==> src/rtl/ctr_pkg.sv <==
// Shared counter/timer encodings for direction and bound-handling mode.
// Latency: n/a (constants only).
// Backpressure: n/a.
package ctr_pkg;

  localparam logic CTR_UP   = 1'b1;
  localparam logic CTR_DOWN = 1'b0;
  localparam logic CTR_WRAP = 1'b0;
  localparam logic CTR_SAT  = 1'b1;

endpackage

==> src/rtl/ctr_prescaler.sv <==
// Prescaler: emits tick once every (prescale+1) enabled cycles.
// Latency: tick is combinational from en and the registered phase counter.
// Backpressure: none; en low freezes the phase, clr restarts the period.
module ctr_prescaler #(
  parameter int PRE_W = 4
) (
  input  logic             clk,
  input  logic             rst,
  input  logic             en,
  input  logic             clr,
  input  logic [PRE_W-1:0] prescale,
  output logic             tick
);

  logic [PRE_W-1:0] pre_cnt_q;
  logic [PRE_W-1:0] pre_cnt_d;

  // '>=' rather than '==' so that lowering prescale below the current phase
  // fires on the next enabled cycle instead of running the counter round.
  assign tick = en && (pre_cnt_q >= prescale);

  // Phase next-state: restart on clr or tick, advance only when enabled.
  always_comb begin
    pre_cnt_d = pre_cnt_q;
    if (clr || tick) begin
      pre_cnt_d = '0;
    end else if (en) begin
      pre_cnt_d = pre_cnt_q + PRE_W'(1);
    end
  end

  // Phase register.
  always_ff @(posedge clk or posedge rst) begin
    if (rst) begin
      pre_cnt_q <= '0;
    end else begin
      pre_cnt_q <= pre_cnt_d;
    end
  end

endmodule

==> src/rtl/ctr_updown_mod.sv <==
// Loadable up/down modulus counter with prescaler, wrap/saturate, tc and sticky overflow.
// Latency: 1 cycle from a tick (or load) to count/tc/ovf_sticky.
// Backpressure: none; en low freezes count and prescaler, load overrides en.
module ctr_updown_mod
  import ctr_pkg::*;
#(
  parameter int               WIDTH   = 8,
  parameter int               PRE_W   = 4,
  parameter logic [WIDTH-1:0] RST_VAL = '0
) (
  input  logic             clk,
  input  logic             rst,
  input  logic             en,
  input  logic             load,
  input  logic [WIDTH-1:0] load_val,
  input  logic             up,
  input  logic             sat,
  input  logic [WIDTH-1:0] limit,
  input  logic [PRE_W-1:0] prescale,
  input  logic             clr_ovf,
  output logic [WIDTH-1:0] count,
  output logic             tc,
  output logic             ovf_sticky
);

  logic [WIDTH-1:0] count_q, count_d;
  logic             tc_q, tc_d;
  logic             ovf_q, ovf_d;
  logic             tick;
  logic             boundary;

  // A load restarts the prescale period so the first step after it is a full one.
  ctr_prescaler #(.PRE_W(PRE_W)) u_pre (
    .clk      (clk),
    .rst      (rst),
    .en       (en),
    .clr      (load),
    .prescale (prescale),
    .tick     (tick)
  );

  // Next-state: load beats tick; a tick either steps or hits a bound.
  always_comb begin
    count_d  = count_q;
    tc_d     = 1'b0;
    ovf_d    = ovf_q & ~clr_ovf;
    boundary = 1'b0;
    if (load) begin
      // Out-of-range load values are accepted silently; the bound is
      // only evaluated on the next tick.
      count_d = load_val;
    end else if (tick) begin
      if (up == CTR_UP) begin
        if (count_q >= limit) boundary = 1'b1;
        else                  count_d  = count_q + WIDTH'(1);
      end else begin
        // Above-limit values simply walk down; only zero is a bound.
        if (count_q == '0) boundary = 1'b1;
        else               count_d  = count_q - WIDTH'(1);
      end
      if (boundary) begin
        tc_d  = 1'b1;
        ovf_d = 1'b1;  // a fresh event beats a simultaneous clear
        if (sat == CTR_SAT) count_d = (up == CTR_UP) ? limit : '0;
        else                count_d = (up == CTR_UP) ? '0 : limit;
      end
    end
  end

  // State registers; reset drops everything at once, so no tc leaks out.
  always_ff @(posedge clk or posedge rst) begin
    if (rst) begin
      count_q <= RST_VAL;
      tc_q    <= 1'b0;
      ovf_q   <= 1'b0;
    end else begin
      count_q <= count_d;
      tc_q    <= tc_d;
      ovf_q   <= ovf_d;
    end
  end

  assign count      = count_q;
  assign tc         = tc_q;
  assign ovf_sticky = ovf_q;

endmodule

==> config.mk <==
export PLATFORM = asap7
export DESIGN_NAME = ctr_updown_mod
export DESIGN_NICKNAME = d
export VERILOG_FILES = /design/src/rtl/ctr_pkg.sv /design/src/rtl/ctr_prescaler.sv /design/src/rtl/ctr_updown_mod.sv
export SDC_FILE = /design/constraint.sdc
export NUM_CORES = 1
export LEC_CHECK = 0
export ABC_AREA = 1
export BUFFER_PORTS_ARGS = -buffer_cell BUFx2_ASAP7_75t_R
export CORE_UTILIZATION = 43
export CORNER = BC
export DETAILED_ROUTE_END_ITERATION = 10
export GPL_TIMING_DRIVEN = 0
export PLACE_DENSITY_LB_ADDON = 0.08
export RECOVER_POWER = 50
export REMOVE_ABC_BUFFERS = 1
export SETUP_SLACK_MARGIN = 30.0
export SYNTH_ARGS = -nofsm -noshare
export SYNTH_HDL_FRONTEND = slang
export SYNTH_SLANG_ARGS = --single-unit
==> constraint.sdc <==
# times in ps, capacitances in fF
create_clock -name clk -period 551 [get_ports clk]
set_clock_uncertainty 15 [all_clocks]
set_input_delay 27.55 -clock clk [delete_from_list [all_inputs] [get_ports clk]]
set_output_delay 27.55 -clock clk [all_outputs]
set_load 1 [all_outputs]
Yosys cells after proc, flatten, opt, wreduce, memory -nomap -nowiden

Index checks and enable logic that the tools add are counted.

Bitwise logic cells: 2
$add $sub $neg: 3
$lt $le $gt $ge: 2
Reduce and logical (&&, ||, !) cells: 6
Eq/ne operators: 2
Multiplexer cells: 22

Operators with widths:

| cell                                                                    | number |
|---|---|
| 8-bit two-way mux                                                       | 9 |
| 1-bit two-way mux                                                       | 11 |
| 8-bit by 1-bit adder with 8-bit output, second input constant           | 1 |
| 8-bit >= comparator                                                     | 1 |
| 8-bit zero test                                                         | 1 |
| 4-bit two-way mux                                                       | 2 |
| 4-bit by 3-bit inequality test with 1-bit output, second input constant | 2 |
| 8-bit by 1-bit subtractor with 8-bit output, second input constant      | 1 |
| 4-bit by 1-bit adder with 4-bit output, second input constant           | 1 |
| 4-bit >= comparator                                                     | 1 |
| 2-bit nonzero test                                                      | 2 |
| 3-bit AND reduction                                                     | 1 |
| 1-bit bitwise AND                                                       | 1 |
| 1-bit logical AND                                                       | 1 |
| 1-bit logical OR                                                        | 1 |
| 1-bit inverter                                                          | 1 |

Bits in registers: 14
Input port bits: 27

Logic depth before layout (Yosys ltp)

Gate-level depths: netlist of run 1.

Word-level depth: 8
Mapped depth: 10

By module

From an unflattened synthesis of run 1, not the netlist that was laid out.

Cell total of the unflattened synthesis: 204
Area, all modules: 24.567 um^2

Modules (own cells, without submodules):

| module         | cells each | area each (um^2) | sequential area each (um^2) | times used |
|---|---|---|---|---|
| ctr_updown_mod | 165        | 19.727           | 3.791                       | 1 |
| ctr_prescaler  | 39         | 4.841            | 1.516                       | 1 |

Least setup slack after synthesis of run 1

Ideal clock, no wire load.

Kind: register to register
Start point: register count_q[0] (netlist: count[0])
End point: register ovf_q (netlist: ovf_sticky)
Arrival: 182.3 ps
Path slack: 339.2 ps
Buffers on the path: 1
Data required time: 521.4 ps
Clock period less this slack: 211.8 ps
Library setup time: 14.6 ps
Cell stages (with the launch flop): 9
Cells stage by stage: DFFASRHQNx1 > BUFx2 > NAND2x1 > OR4x1 > NOR2x2 > INVx1 > OAI21x1 > AND3x4 > OR2x2

Longest elaborated chain between the ends: 8
Elaborated cells on any way between the ends: 10
Classes of those cells: order compare: 1; mux: 8; reduce/logical: 1

RTL lines:

| item                                                          | line                                       | text |
|---|---|---|
| start, declared                                               | ctr_updown_mod.sv:26                       | `logic [WIDTH-1:0] count_q, count_d;` |
| start signal, assigned                                        | ctr_updown_mod.sv:77                       | `count_q <= count_d;` |
| 8-bit >= comparator / 8-bit zero test (equally long branches) | ctr_updown_mod.sv:54, ctr_updown_mod.sv:58 |  |
| 1-bit two-way mux (on tied branches)                          | ctr_updown_mod.sv:54, ctr_updown_mod.sv:58 |  |
| 1-bit two-way mux *                                           | ctr_updown_mod.sv:53                       | `if (up == CTR_UP) begin` |
| 1-bit two-way mux *                                           | ctr_updown_mod.sv:52                       | `end else if (tick) begin` |
| 1-bit two-way mux *                                           | ctr_updown_mod.sv:48                       | `if (load) begin` |
| 1-bit two-way mux *                                           | ctr_updown_mod.sv:61                       | `if (boundary) begin` |
| 1-bit two-way mux *                                           | ctr_updown_mod.sv:52                       |  |
| 1-bit two-way mux *                                           | ctr_updown_mod.sv:48                       |  |
| named net ovf_d                                               | ctr_updown_mod.sv:28                       | `logic ovf_q, ovf_d;` |
| end signal, assigned                                          | ctr_updown_mod.sv:79                       | `ovf_q <= ovf_d;` |
| end, declared                                                 | ctr_updown_mod.sv:28                       |  |

Mark *: on every way through the listed nets, which the timed path passes. The rest lies on a longest branch. The select of a mux whose other input is x is not followed.
A chain may end at the register's enable or synchronous reset.

Worst setup path after layout of run 1

Start point: register count_q[1] (netlist: count[1])
End point: register count_q[2] (netlist: count[2])

Longest elaborated chain between the ends: 8
Elaborated cells on any way between the ends: 18
Classes of those cells: add/sub: 2; order compare: 1; eq/ne: 2; mux: 11; reduce/logical: 2

RTL lines:

| item                                                          | line |
|---|---|
| 8-bit >= comparator / 8-bit zero test (equally long branches) | ctr_updown_mod.sv:54, ctr_updown_mod.sv:58 |
| 1-bit two-way mux (on tied branches)                          | ctr_updown_mod.sv:54, ctr_updown_mod.sv:58 |
| 1-bit two-way mux                                             | ctr_updown_mod.sv:53 |
| 1-bit two-way mux                                             | ctr_updown_mod.sv:52 |
| 1-bit two-way mux                                             | ctr_updown_mod.sv:48 |
| 8-bit two-way mux                                             | ctr_updown_mod.sv:61 |
| 8-bit two-way mux                                             | ctr_updown_mod.sv:52 |
| 8-bit two-way mux                                             | ctr_updown_mod.sv:48 |

Parallel ways exist; a longest one is shown, timed or not. The select of a mux whose other input is x is not followed.

==> parameters.txt, run 1 <==
Parameter                              Value

CTS
  Quantity of gates resized following cts    0
  Setup repair bufs after CTS    0
  Number of buffers inserted during clock tree synthesis    3
  Root buf cell    BUFx2
  Clock slew seen by the registers of the worst setup and hold paths    19 ps
  Cts-stage hold buffer count    3
  CTS tree    built
  Skew-Pair Late Insertion Delay    31 ps
  Clock buffer depth    2
  Clock sink count    14
  H-tree depth    1

Die
  Die height    9.72 um
  Standard cell core area    58.0 um^2
  Starting utilization of the core area    0.442
  Width of the die    9.72 um
  Die Area    94.4 um^2
  Top-level I/O count    37
  Core Rows    28

Timing
  PnR worst setup slack    311 ps
  Unrepaired setup endpoints after global routing    false
  Final total negative setup slack    0 ps
  Final setup fails    0
  Max-slew headroom at the worst pin    0.720
  Final number of max-transition violations    0
  Clock period minus final worst setup slack    240 ps
  Final hold vios    0
  Actual transition at the worst max-transition pin    89.6 ps
  Final worst path period share    0.436
  Maximum achievable frequency    4.16 GHz

Finish
  Share of cells above drive strength 1    0.278
  Finished layout cell area    29.7 um^2
  Layout Nets    293
  FILL cells    372
  Number of diodes    0
  Share of the core filled with cells    0.512
  Synthesis-to-finish area growth    15.9%

Synth
  Number of synthesized register bits    14
  Instance count of the mapped netlist    221
  Top cell type by total area after synthesis    DFFASRHQNx1
  Average cell area after synthesis    0.116 um^2
  Post-synth top area share    0.207
  Unique masters post-synth    30
  Post-synth design cell area    25.6 um^2
  Ys Warns    1
  Share of synthesized area occupied by flip-flops and latches    0.207
  Biggest area contributors in the synthesized netlist    DFFASRHQNx1 (21%), NAND2x1 (16%), OAI21x1 (12%)

Placement
  Count of port buffers added during placement    36
  Final HPWL DP    396 um
  DP Area    29.2 um^2
  Placer's final routability congestion estimate    0.515
  DP Worst Slack    306 ps

Drt
  Routed WL    486 um
  Avg Vias per Cell    5.78
  Initial DRC Count    5
  Antenna violation net count after detailed routing    0
  Routed wirelength normalized by instance count    1.52 um
  DRC violations left    0
  Total vias in the final route    1844
  First-pass iteration count of the detailed router    3

Critical path
  Critical path capture point type    register
  Delay of the slowest cell on the worst path    76 ps
  Peak fanout along the critical path    9
  Most prevalent standard cell on the critical path    NAND2x1
  Startpoint type of the worst setup path    register
  Arrival time of the worst setup path    244 ps
  List of cells traversed by the critical path    NAND2x1, NAND2x1, NAND2x1, AOI21x1, OAI21x1, AOI21x1, NAND2x1, AOI21x1, OAI21x1
  Data required time at the worst endpoint    555 ps
  Worst setup path class    register to register
  Critical-path top delay cell    DFFASRHQNx1

Power and ir drop
  Power density cells    8120 nW/um^2
  Leakage power    15.9 nW
  VDD IR-drop max    0.00161 V

Global route
  Overall global routing resource usage    0.0646
  Global-route wire length before repair    803 um
  Total overflow reported by the global router    0
  Pin count of the biggest net entering global routing    21
  Vias in the first global route    1819

Flow run
  Maxcap violations    0

Min path
  Worst Hold Class    primary input to register

Status
  Outcome    finished clean
metal layers:
| layer | track usage | vias up | wire length (um) |
|---|---|---|---|
| M1 | - | 758 | - |
| M2 | 0.142 | 984 | 202 |
| M3 | 0.127 | 74 | 228 |
| M4 | 0.0156 | 28 | 24 |
| M5 | 0.0303 | 0 | 30 |
| M6 | 0 | 0 | 0 |
| M7 | 0 | - | 0 |
cell families after synthesis:
kind of cell / synth area share
flip-flops: 0.207
AO/OA/AOI/OAI: 0.272
buffers and inverters: 0.105
AND/OR/NAND/NOR: 0.293
other: 0.00171
adder cells (fa/ha/maj): 0.00797
XOR/XNOR: 0.113
layout by cell type, fill, tap and decap left out:
cell and n:
OAI22x1 2, XNOR2x2 5, BUFx2 42, INVx1 31
NAND2x2 2, AOI22x1 2, XOR2x2 12, NAND3x1 2
AND3x1 4, NOR2x1 17, AO21x1 10, DFFASRHQNx1 14
INVx2 1, OAI21x1 26, OR4x1 1, FAx1 1
OR2x2 1, OA21x2 2, AOI211x1 1, NAND2x1 46
AND2x2 4, AND3x4 1, INVx3 1, XOR2x1 1
NOR2x2 2, AOI21x1 18, TIEHIx1 14
worst max-delay path: cells and delay by family (launching register included):
kind / cells / cell delay (ps)
AOI/OAI and AO/OA: 5 / 67
DFF: 1 / 76
and+or+nand+nor: 4 / 68
Yosys cell counts (all sizes together):
master and number:
NAND2 48, INV 33, OAI21 26, NOR2 19, AOI21 18, DFFASRHQN 14
BUF 13, XOR2 13, AO21 10, AND3 5, XNOR2 5, AND2 4
AOI22 2, NAND3 2, OA21 2, OAI22 2, AOI211 1, FA 1
OR2 1, OR4 1, TIEHI 1
state kept, by name, summed over array words and instances, names as in the netlist:
| register | count |
|---|---|
| ovf_sticky | 1 |
| u_pre.pre_cnt_q | 4 |
| tc | 1 |
| count | 8 |
worst paths after layout:
path                               startpoint            endpoint  slack [ps]  cells after the start
setup / recovery                     count[1]            count[2]         311                      9
hold / removal                    load_val[5]            count[5]           1                      5
setup reg to reg                     count[1]            count[2]         311                      9
hold reg to reg            u_pre.pre_cnt_q[0]  u_pre.pre_cnt_q[0]          29                      1
max in group asynchronous                 rst            count[1]         493                      3
min in group asynchronous                 rst            count[7]          10                      3
where the power goes:
group | switching [W] | internal (W) | leakage (nW)
clock | 0.0000122 | 0.00000742 | 0.130
sequential | 0.0000222 | 0.0000423 | 1.56
combinational | 0.0000832 | 0.0000736 | 14.2
stage by stage:
step	hold slack [ps]	cells	power, W
2_1_floorplan	13.6	221	0.000196
3_3_place_gp	28.9	313	0.000222
3_5_place_dp	28.8	313	0.000222
4_1_cts	1.54	319	0.000242
5_1_grt	1.36	319	0.000251
6_report	1.41	319	0.000241
cell type report:
cell class              instances  area [um^2]  area share
repair buffers                 39         2.84      0.0958
multi-input cells             160         17.6       0.592
well taps                      56         1.63      0.0550
clock buffers                   3        0.219     0.00737
flip-flops and latches         14         5.31       0.179
inverters                      33         1.49      0.0501
tie cells                      14        0.612      0.0206
No activity file was read; power rests on OpenSTA's default activity.
==> inputs of run 2 (changes only) <==
- clock period: 551 -> 211 ps (I/O delays scaled with it)
==> parameters.txt, run 2 (synthesis gave the netlist of run 1 again) <==
Parameter                              Value

Global route
  Global-route wire length before repair    885 um (was 803 um)
  Total overflow reported by the global router    0 (unchanged)
  Vias in the first global route    2059 (was 1819)
  Overall global routing resource usage    0.0712 (was 0.0646)
  Pin count of the biggest net entering global routing    15 (was 21)

Timing
  Final number of max-transition violations    0 (unchanged)
  Maximum achievable frequency    4.56 GHz (was 4.16 GHz)
  Unrepaired setup endpoints after global routing    true (was false)
  Final setup fails    9 (was 0)
  PnR worst setup slack    -8.38 ps (was 311 ps)
  Final worst path period share    1.04 (was 0.436)
  Actual transition at the worst max-transition pin    88.1 ps (was 89.6 ps)
  Final hold vios    0 (unchanged)
  Max-slew headroom at the worst pin    0.725 (was 0.720)
  Clock period minus final worst setup slack    219 ps (was 240 ps)

Critical path
  Peak fanout along the critical path    6 (was 9)
  Data required time at the worst endpoint    213 ps (was 555 ps)
  Critical path capture point type    register (unchanged)
  Arrival time of the worst setup path    221 ps (was 244 ps)
  Critical-path top delay cell    DFFASRHQNx1 (unchanged)
  Startpoint type of the worst setup path    register (unchanged)
  Most prevalent standard cell on the critical path    OAI21x1 (was NAND2x1)
  Delay of the slowest cell on the worst path    44 ps (was 76 ps)
  Worst setup path class    register to register (unchanged)
  Cell family with the largest share of critical-path delay    buffers and inverters (was flip-flops)
  Buffer and inverter count on the worst path    3 (was 0)
  List of cells traversed by the critical path    BUFx6f, XOR2x2, NAND2x2, NOR2x2, BUFx3, OAI21x1, AOI21x1, BUFx3, OAI21x1, OAI21x1 (was NAND2x1, NAND2x1, NAND2x1, AOI21x1, OAI21x1, AOI21x1, NAND2x1, AOI21x1, OAI21x1)

Die
  Top-level I/O count    37 (unchanged)
  Die height    9.72 um (unchanged)
  Core Rows    28 (unchanged)
  Standard cell core area    58.0 um^2 (unchanged)
  Die Area    94.4 um^2 (unchanged)
  Width of the die    9.72 um (unchanged)
  Starting utilization of the core area    0.442 (unchanged)

Finish
  Layout Nets    348 (was 293)
  Commonest cells after routing, fill and taps aside    BUFx2 (66), NAND2x1 (42), INVx1 (28) (was NAND2x1 (46), BUFx2 (42), INVx1 (31))
  Synthesis-to-finish area growth    36.6% (was 15.9%)
  Number of diodes    0 (unchanged)
  Share of cells above drive strength 1    0.431 (was 0.278)
  Flip-flop count of the largest register, all copies and words added    8 (unchanged)
  FILL cells    370 (was 372)
  Most common library cell in the layout ignoring fill and taps    BUFx2 (was NAND2x1)

Placement
  DP Worst Slack    -27.0 ps (was 306 ps)
  Placer's final routability congestion estimate    0.515 (unchanged)
  Final HPWL DP    396 um (unchanged)
  Count of port buffers added during placement    36 (unchanged)

Drt
  Antenna violation net count after detailed routing    0 (unchanged)
  Total vias in the final route    2106 (was 1844)
  Routed wirelength normalized by instance count    1.46 um (was 1.52 um)
  Initial DRC Count    11 (was 5)
  Routed WL    545 um (was 486 um)
  First-pass iteration count of the detailed router    3 (unchanged)
  DRC violations left    0 (unchanged)
  Avg Vias per Cell    5.63 (was 5.78)

Power and ir drop
  VDD IR-drop max    0.00437 V (was 0.00161 V)
  Total net switching power    0.000338 W (was 0.000118 W)
  Leakage power    20.5 nW (was 15.9 nW)
  Cell-internal power    0.000397 W (was 0.000123 W)
  Sw Share    0.460 (was 0.488)
  Power density cells    21000 nW/um^2 (was 8120 nW/um^2)
  Combinational power share    0.752 (was 0.651)
  Clk network pwr share    0.069 (was 0.081)
  Share of power burned in registers    0.178 (was 0.268)
  Overall power consumption    0.000736 W (was 0.000241 W)

CTS
  H-tree depth    1 (unchanged)
  CTS tree    built (unchanged)
  Root buf cell    BUFx2 (unchanged)
  Clock buffer depth    2 (unchanged)
  Clock slew seen by the registers of the worst setup and hold paths    19 ps (about the same)
  Skew-Pair Late Insertion Delay    31 ps (about the same)
  Number of buffers inserted during clock tree synthesis    3 (unchanged)
  Clock sink count    14 (unchanged)

Status
  Outcome    finished, violations left (was finished clean)
  Violations in the final reports    negative setup slack

Min path
  Worst Hold Class    primary input to register (unchanged)

Flow run
  Maxcap violations    0 (unchanged)
run 2: cell types whose count changed in the layout (fill, tap and decap cells not counted), sizes merged:
cell / change
BUF: +53
AND2: +2
run 2: per-layer routing:
layer  vias to the layer above  wire [um]  track usage  part of all wire
M2                        1121        213        0.155              0.39
M7                           -          0            0                 0
M1                         870          -            -                 -
M3                          87        273        0.146              0.50
M4                          28         30       0.0135             0.055
M6                           0          0            0                 0
M5                           0         28       0.0295             0.051
run 2: power groups by stage:
stage / Clock [W] / Combinational [W] / Sequential, W
after floorplan: 0 / 0.000349 / 0.000162
after global placement: 0 / 0.000410 / 0.000170
after detailed placement: 0 / 0.000410 / 0.000171
after CTS: 0.0000521 / 0.000528 / 0.000136
after global routing: 0.0000547 / 0.000575 / 0.000132
final: 0.0000510 / 0.000554 / 0.000131
run 2: final timing paths:
kind	from	to	slack [ps]	cells after the start
min	limit[5]	count[5]	1	5
max	count[5]	count[0]	-8	10
max in group asynchronous	rst	count[1]	158	4
max reg2reg	count[5]	count[0]	-8	10
min reg2reg	u_pre.pre_cnt_q[0]	u_pre.pre_cnt_q[0]	29	1
min in group asynchronous	rst	count[7]	5	4
run 2: tightest hold or removal path, cell delays in order:
cell and delay [ps]:
BUFx2 15, NAND2x1 13, NOR2x2 10, OAI21x1 8, NAND2x1 5
run 2: what timing repair did:
action / in CTS / in global routing
setup endpoints to repair: 15 / 14
hold buffers: 27 / 0
cloned: 1 / 1
endpoints found under the hold margin: 24 / 0
pin swaps: 10 / 8
setup buffers: 22 / 7
gates resized for setup: 8 / 5
run 2: cell type report:
cell class | count | area (um^2) | area share
Tie cell | 14 | 0.612 | 0.0175
Tap cell | 56 | 1.63 | 0.0467
Sequential cell | 14 | 5.31 | 0.152
Clock buffer | 3 | 0.219 | 0.00625
Timing Repair Buffer | 92 | 7.36 | 0.210
Multi-Input combinational cell | 162 | 18.3 | 0.523
Inverter | 33 | 1.55 | 0.0442
run 2: stage by stage:
| stage | utilization | setup TNS (ps) | hold slack (ps) | area (um^2) | cells |
|---|---|---|---|---|---|
| after floorplan | - | -67.6 | -3.44 | 25.0 | 221 |
| after global placement | 0.505 | -223 | 14.5 | 29.2 | 313 |
| after detailed placement | 0.505 | -227 | 14.6 | 29.2 | 313 |
| after CTS | 0.587 | -102 | 0.240 | 34.0 | 366 |
| after global routing | 0.604 | -94.3 | 0.748 | 35.0 | 374 |
| final | 0.604 | -56.0 | 1.25 | 35.0 | 374 |
==> inputs of run 3 (changes only) <==
- MAX_ROUTING_LAYER: unset -> M5
- SKIP_CTS_REPAIR_TIMING: unset -> 1
==> parameters.txt, run 3 (synthesis gave the netlist of run 1 again) <==
Parameter                              Value

Drt
  Total vias in the final route    2055 (was 2106)
  Routed WL    526 um (was 545 um)
  DRC violations left    0 (unchanged)
  Routed wirelength normalized by instance count    1.42 um (was 1.46 um)
  Antenna violation net count after detailed routing    0 (unchanged)
  Initial DRC Count    12 (was 11)
  Avg Vias per Cell    5.55 (was 5.63)
  First-pass iteration count of the detailed router    3 (unchanged)

Finish
  Commonest cells after routing, fill and taps aside    BUFx2 (67), NAND2x1 (43), INVx1 (27) (was BUFx2 (66), NAND2x1 (42), INVx1 (28))
  FILL cells    368 (was 370)
  Fin cells    370 (was 374)
  Share of cells above drive strength 1    0.424 (was 0.431)
  Synthesis-to-finish area growth    35.6% (was 36.6%)
  Most common library cell in the layout ignoring fill and taps    BUFx2 (unchanged)
  Flip-flop count of the largest register, all copies and words added    8 (unchanged)
  Layout Nets    344 (was 348)
  Number of diodes    0 (unchanged)

Timing
  Final setup fails    9 (unchanged)
  Worst Hold Margin    -0.443 ps (was 1.25 ps)
  Clock period minus final worst setup slack    222 ps (was 219 ps)
  PnR worst setup slack    -11.1 ps (was -8.38 ps)
  Final hold vios    1 (was 0)
  Unrepaired setup endpoints after global routing    true (unchanged)
  Max-slew headroom at the worst pin    0.721 (was 0.725)
  Final number of max-transition violations    0 (unchanged)
  Final total negative setup slack    -62.3 ps (was -56.0 ps)
  Actual transition at the worst max-transition pin    89.3 ps (was 88.1 ps)
  Maximum achievable frequency    4.50 GHz (was 4.56 GHz)
  Final worst path period share    1.05 (was 1.04)

CTS
  H-tree depth    1 (unchanged)
  Clock slew seen by the registers of the worst setup and hold paths    19 ps (about the same)
  Clock buffer depth    2 (unchanged)
  Clock sink count    14 (unchanged)
  Root buf cell    BUFx2 (unchanged)
  Number of buffers inserted during clock tree synthesis    3 (unchanged)
  CTS tree    built (unchanged)
  Skew-Pair Late Insertion Delay    31 ps (about the same)

Flow run
  Maxcap violations    0 (unchanged)

Critical path
  Critical-path top delay cell    DFFASRHQNx1 (unchanged)
  Most prevalent standard cell on the critical path    OAI21x1 (unchanged)
  Data required time at the worst endpoint    213 ps (about the same)
  Arrival time of the worst setup path    225 ps (was 221 ps)
  R2R cell count    11 (was 10)
  Cell family with the largest share of critical-path delay    buffers and inverters (unchanged)
  List of cells traversed by the critical path    BUFx6f, XOR2x2, NAND2x1, NOR2x2, INVx2, OAI21x1, AOI21x1, BUFx3, OAI21x1, NOR2x1, OAI21x1 (was BUFx6f, XOR2x2, NAND2x2, NOR2x2, BUFx3, OAI21x1, AOI21x1, BUFx3, OAI21x1, OAI21x1)
  R2r endpoint    count[3] (was count[0])
  Critical path capture point type    register (unchanged)
  R2r setup slk    -11 ps (was -8 ps)
  Startpoint type of the worst setup path    register (unchanged)
  Peak fanout along the critical path    7 (was 6)
  Delay of the slowest cell on the worst path    44 ps (about the same)
  Buffer and inverter count on the worst path    3 (unchanged)
  Worst reg2reg startpoint    count[5] (unchanged)
  Worst setup path class    register to register (unchanged)

Die
  Top-level I/O count    37 (unchanged)
  Die height    9.72 um (unchanged)
  Standard cell core area    58.0 um^2 (unchanged)
  Core Rows    28 (unchanged)
  Die Area    94.4 um^2 (unchanged)
  Starting utilization of the core area    0.442 (unchanged)
  Width of the die    9.72 um (unchanged)

Min path
  Worst hold path startpoint    limit[4] (was limit[5])
  Worst hold endpoint    count[4] (was count[5])
  Worst hold path cell count    5 (unchanged)
  Worst Hold Class    primary input to register (unchanged)

Placement
  Count of port buffers added during placement    36 (unchanged)
  Dpl cells    313 (unchanged)
  Placer's final routability congestion estimate    0.561 (was 0.515)
  Final HPWL DP    396 um (unchanged)

Power and ir drop
  VDD IR-drop max    0.00421 V (was 0.00437 V)
  Leakage power    20.3 nW (was 20.5 nW)
  Power density cells    20900 nW/um^2 (was 21000 nW/um^2)
  Overall power consumption    0.000725 W (was 0.000736 W)

Status
  Violations in the final reports    negative hold slack, negative setup slack (was negative setup slack)
  Outcome    finished, violations left (unchanged)

Global route
  Overall global routing resource usage    0.0833 (was 0.0712)
  Pin count of the biggest net entering global routing    21 (was 15)
  Vias in the first global route    1794 (was 2059)
  Global-route wire length before repair    803 um (was 885 um)
  Total overflow reported by the global router    0 (unchanged)
run 3: changes by cell type in the layout (fill, tap and decap cells not counted), sizes merged:
cell  delta
BUF      -4
run 3: worst max-delay path by stage:
stage / from / endpoint / slack [ps] / depth (start not counted)
2_1_floorplan: count[1] / count[3] / -9 / 9
3_3_place_gp: count[1] / count[2] / -26 / 9
3_5_place_dp: count[1] / count[2] / -27 / 9
4_1_cts: count[1] / count[4] / -29 / 9
5_1_grt: count[4] / count[3] / -15 / 11
6_report: count[5] / count[3] / -11 / 11
run 3: report_power, final:
| group | switching (W) | internal, W | total [W] |
|---|---|---|---|
| combinational | 0.000279 | 0.000264 | 0.000543 |
| sequential | 0.0000210 | 0.000110 | 0.000131 |
| clock | 0.0000310 | 0.0000193 | 0.0000504 |
run 3: routing by layer:
metal	share of wire	vias up	global-route usage	routed length, um
M2	0.39	1082	0.145	207
M7	0	-	-	0
M5	0.040	0	0.0246	21
M3	0.52	83	0.129	271
M6	0	0	-	0
M1	-	862	-	-
M4	0.048	28	0.0114	25
run 3: cell type report:
cell class                 count  area [um^2]  area share
timing repair buffer          88         7.17       0.206
inverter                      33         1.55      0.0445
tap                           56         1.63      0.0470
clock buffer                   3        0.219     0.00629
sequential                    14         5.31       0.153
tie                           14        0.612      0.0176
multi-input combinational    162         18.3       0.525
run 3: stage by stage:
step	hold WS, ps	cell area (um^2)	setup slack, ps	utilization
after floorplan	-3.44	25.0	-9.01	-
after global placement	14.5	29.2	-26.3	0.505
after detailed placement	14.6	29.2	-27.1	0.505
after CTS	-21.1	29.5	-28.9	0.508
after global routing	0.687	34.7	-15.2	0.599
final	-0.443	34.7	-11.1	0.599
run 3: worst min-delay path, stage by stage:
cell and delay [ps]:
BUFx2 14, NAND2x1 10, OAI21x1 7, AOI21x1 9
OAI21x1 7
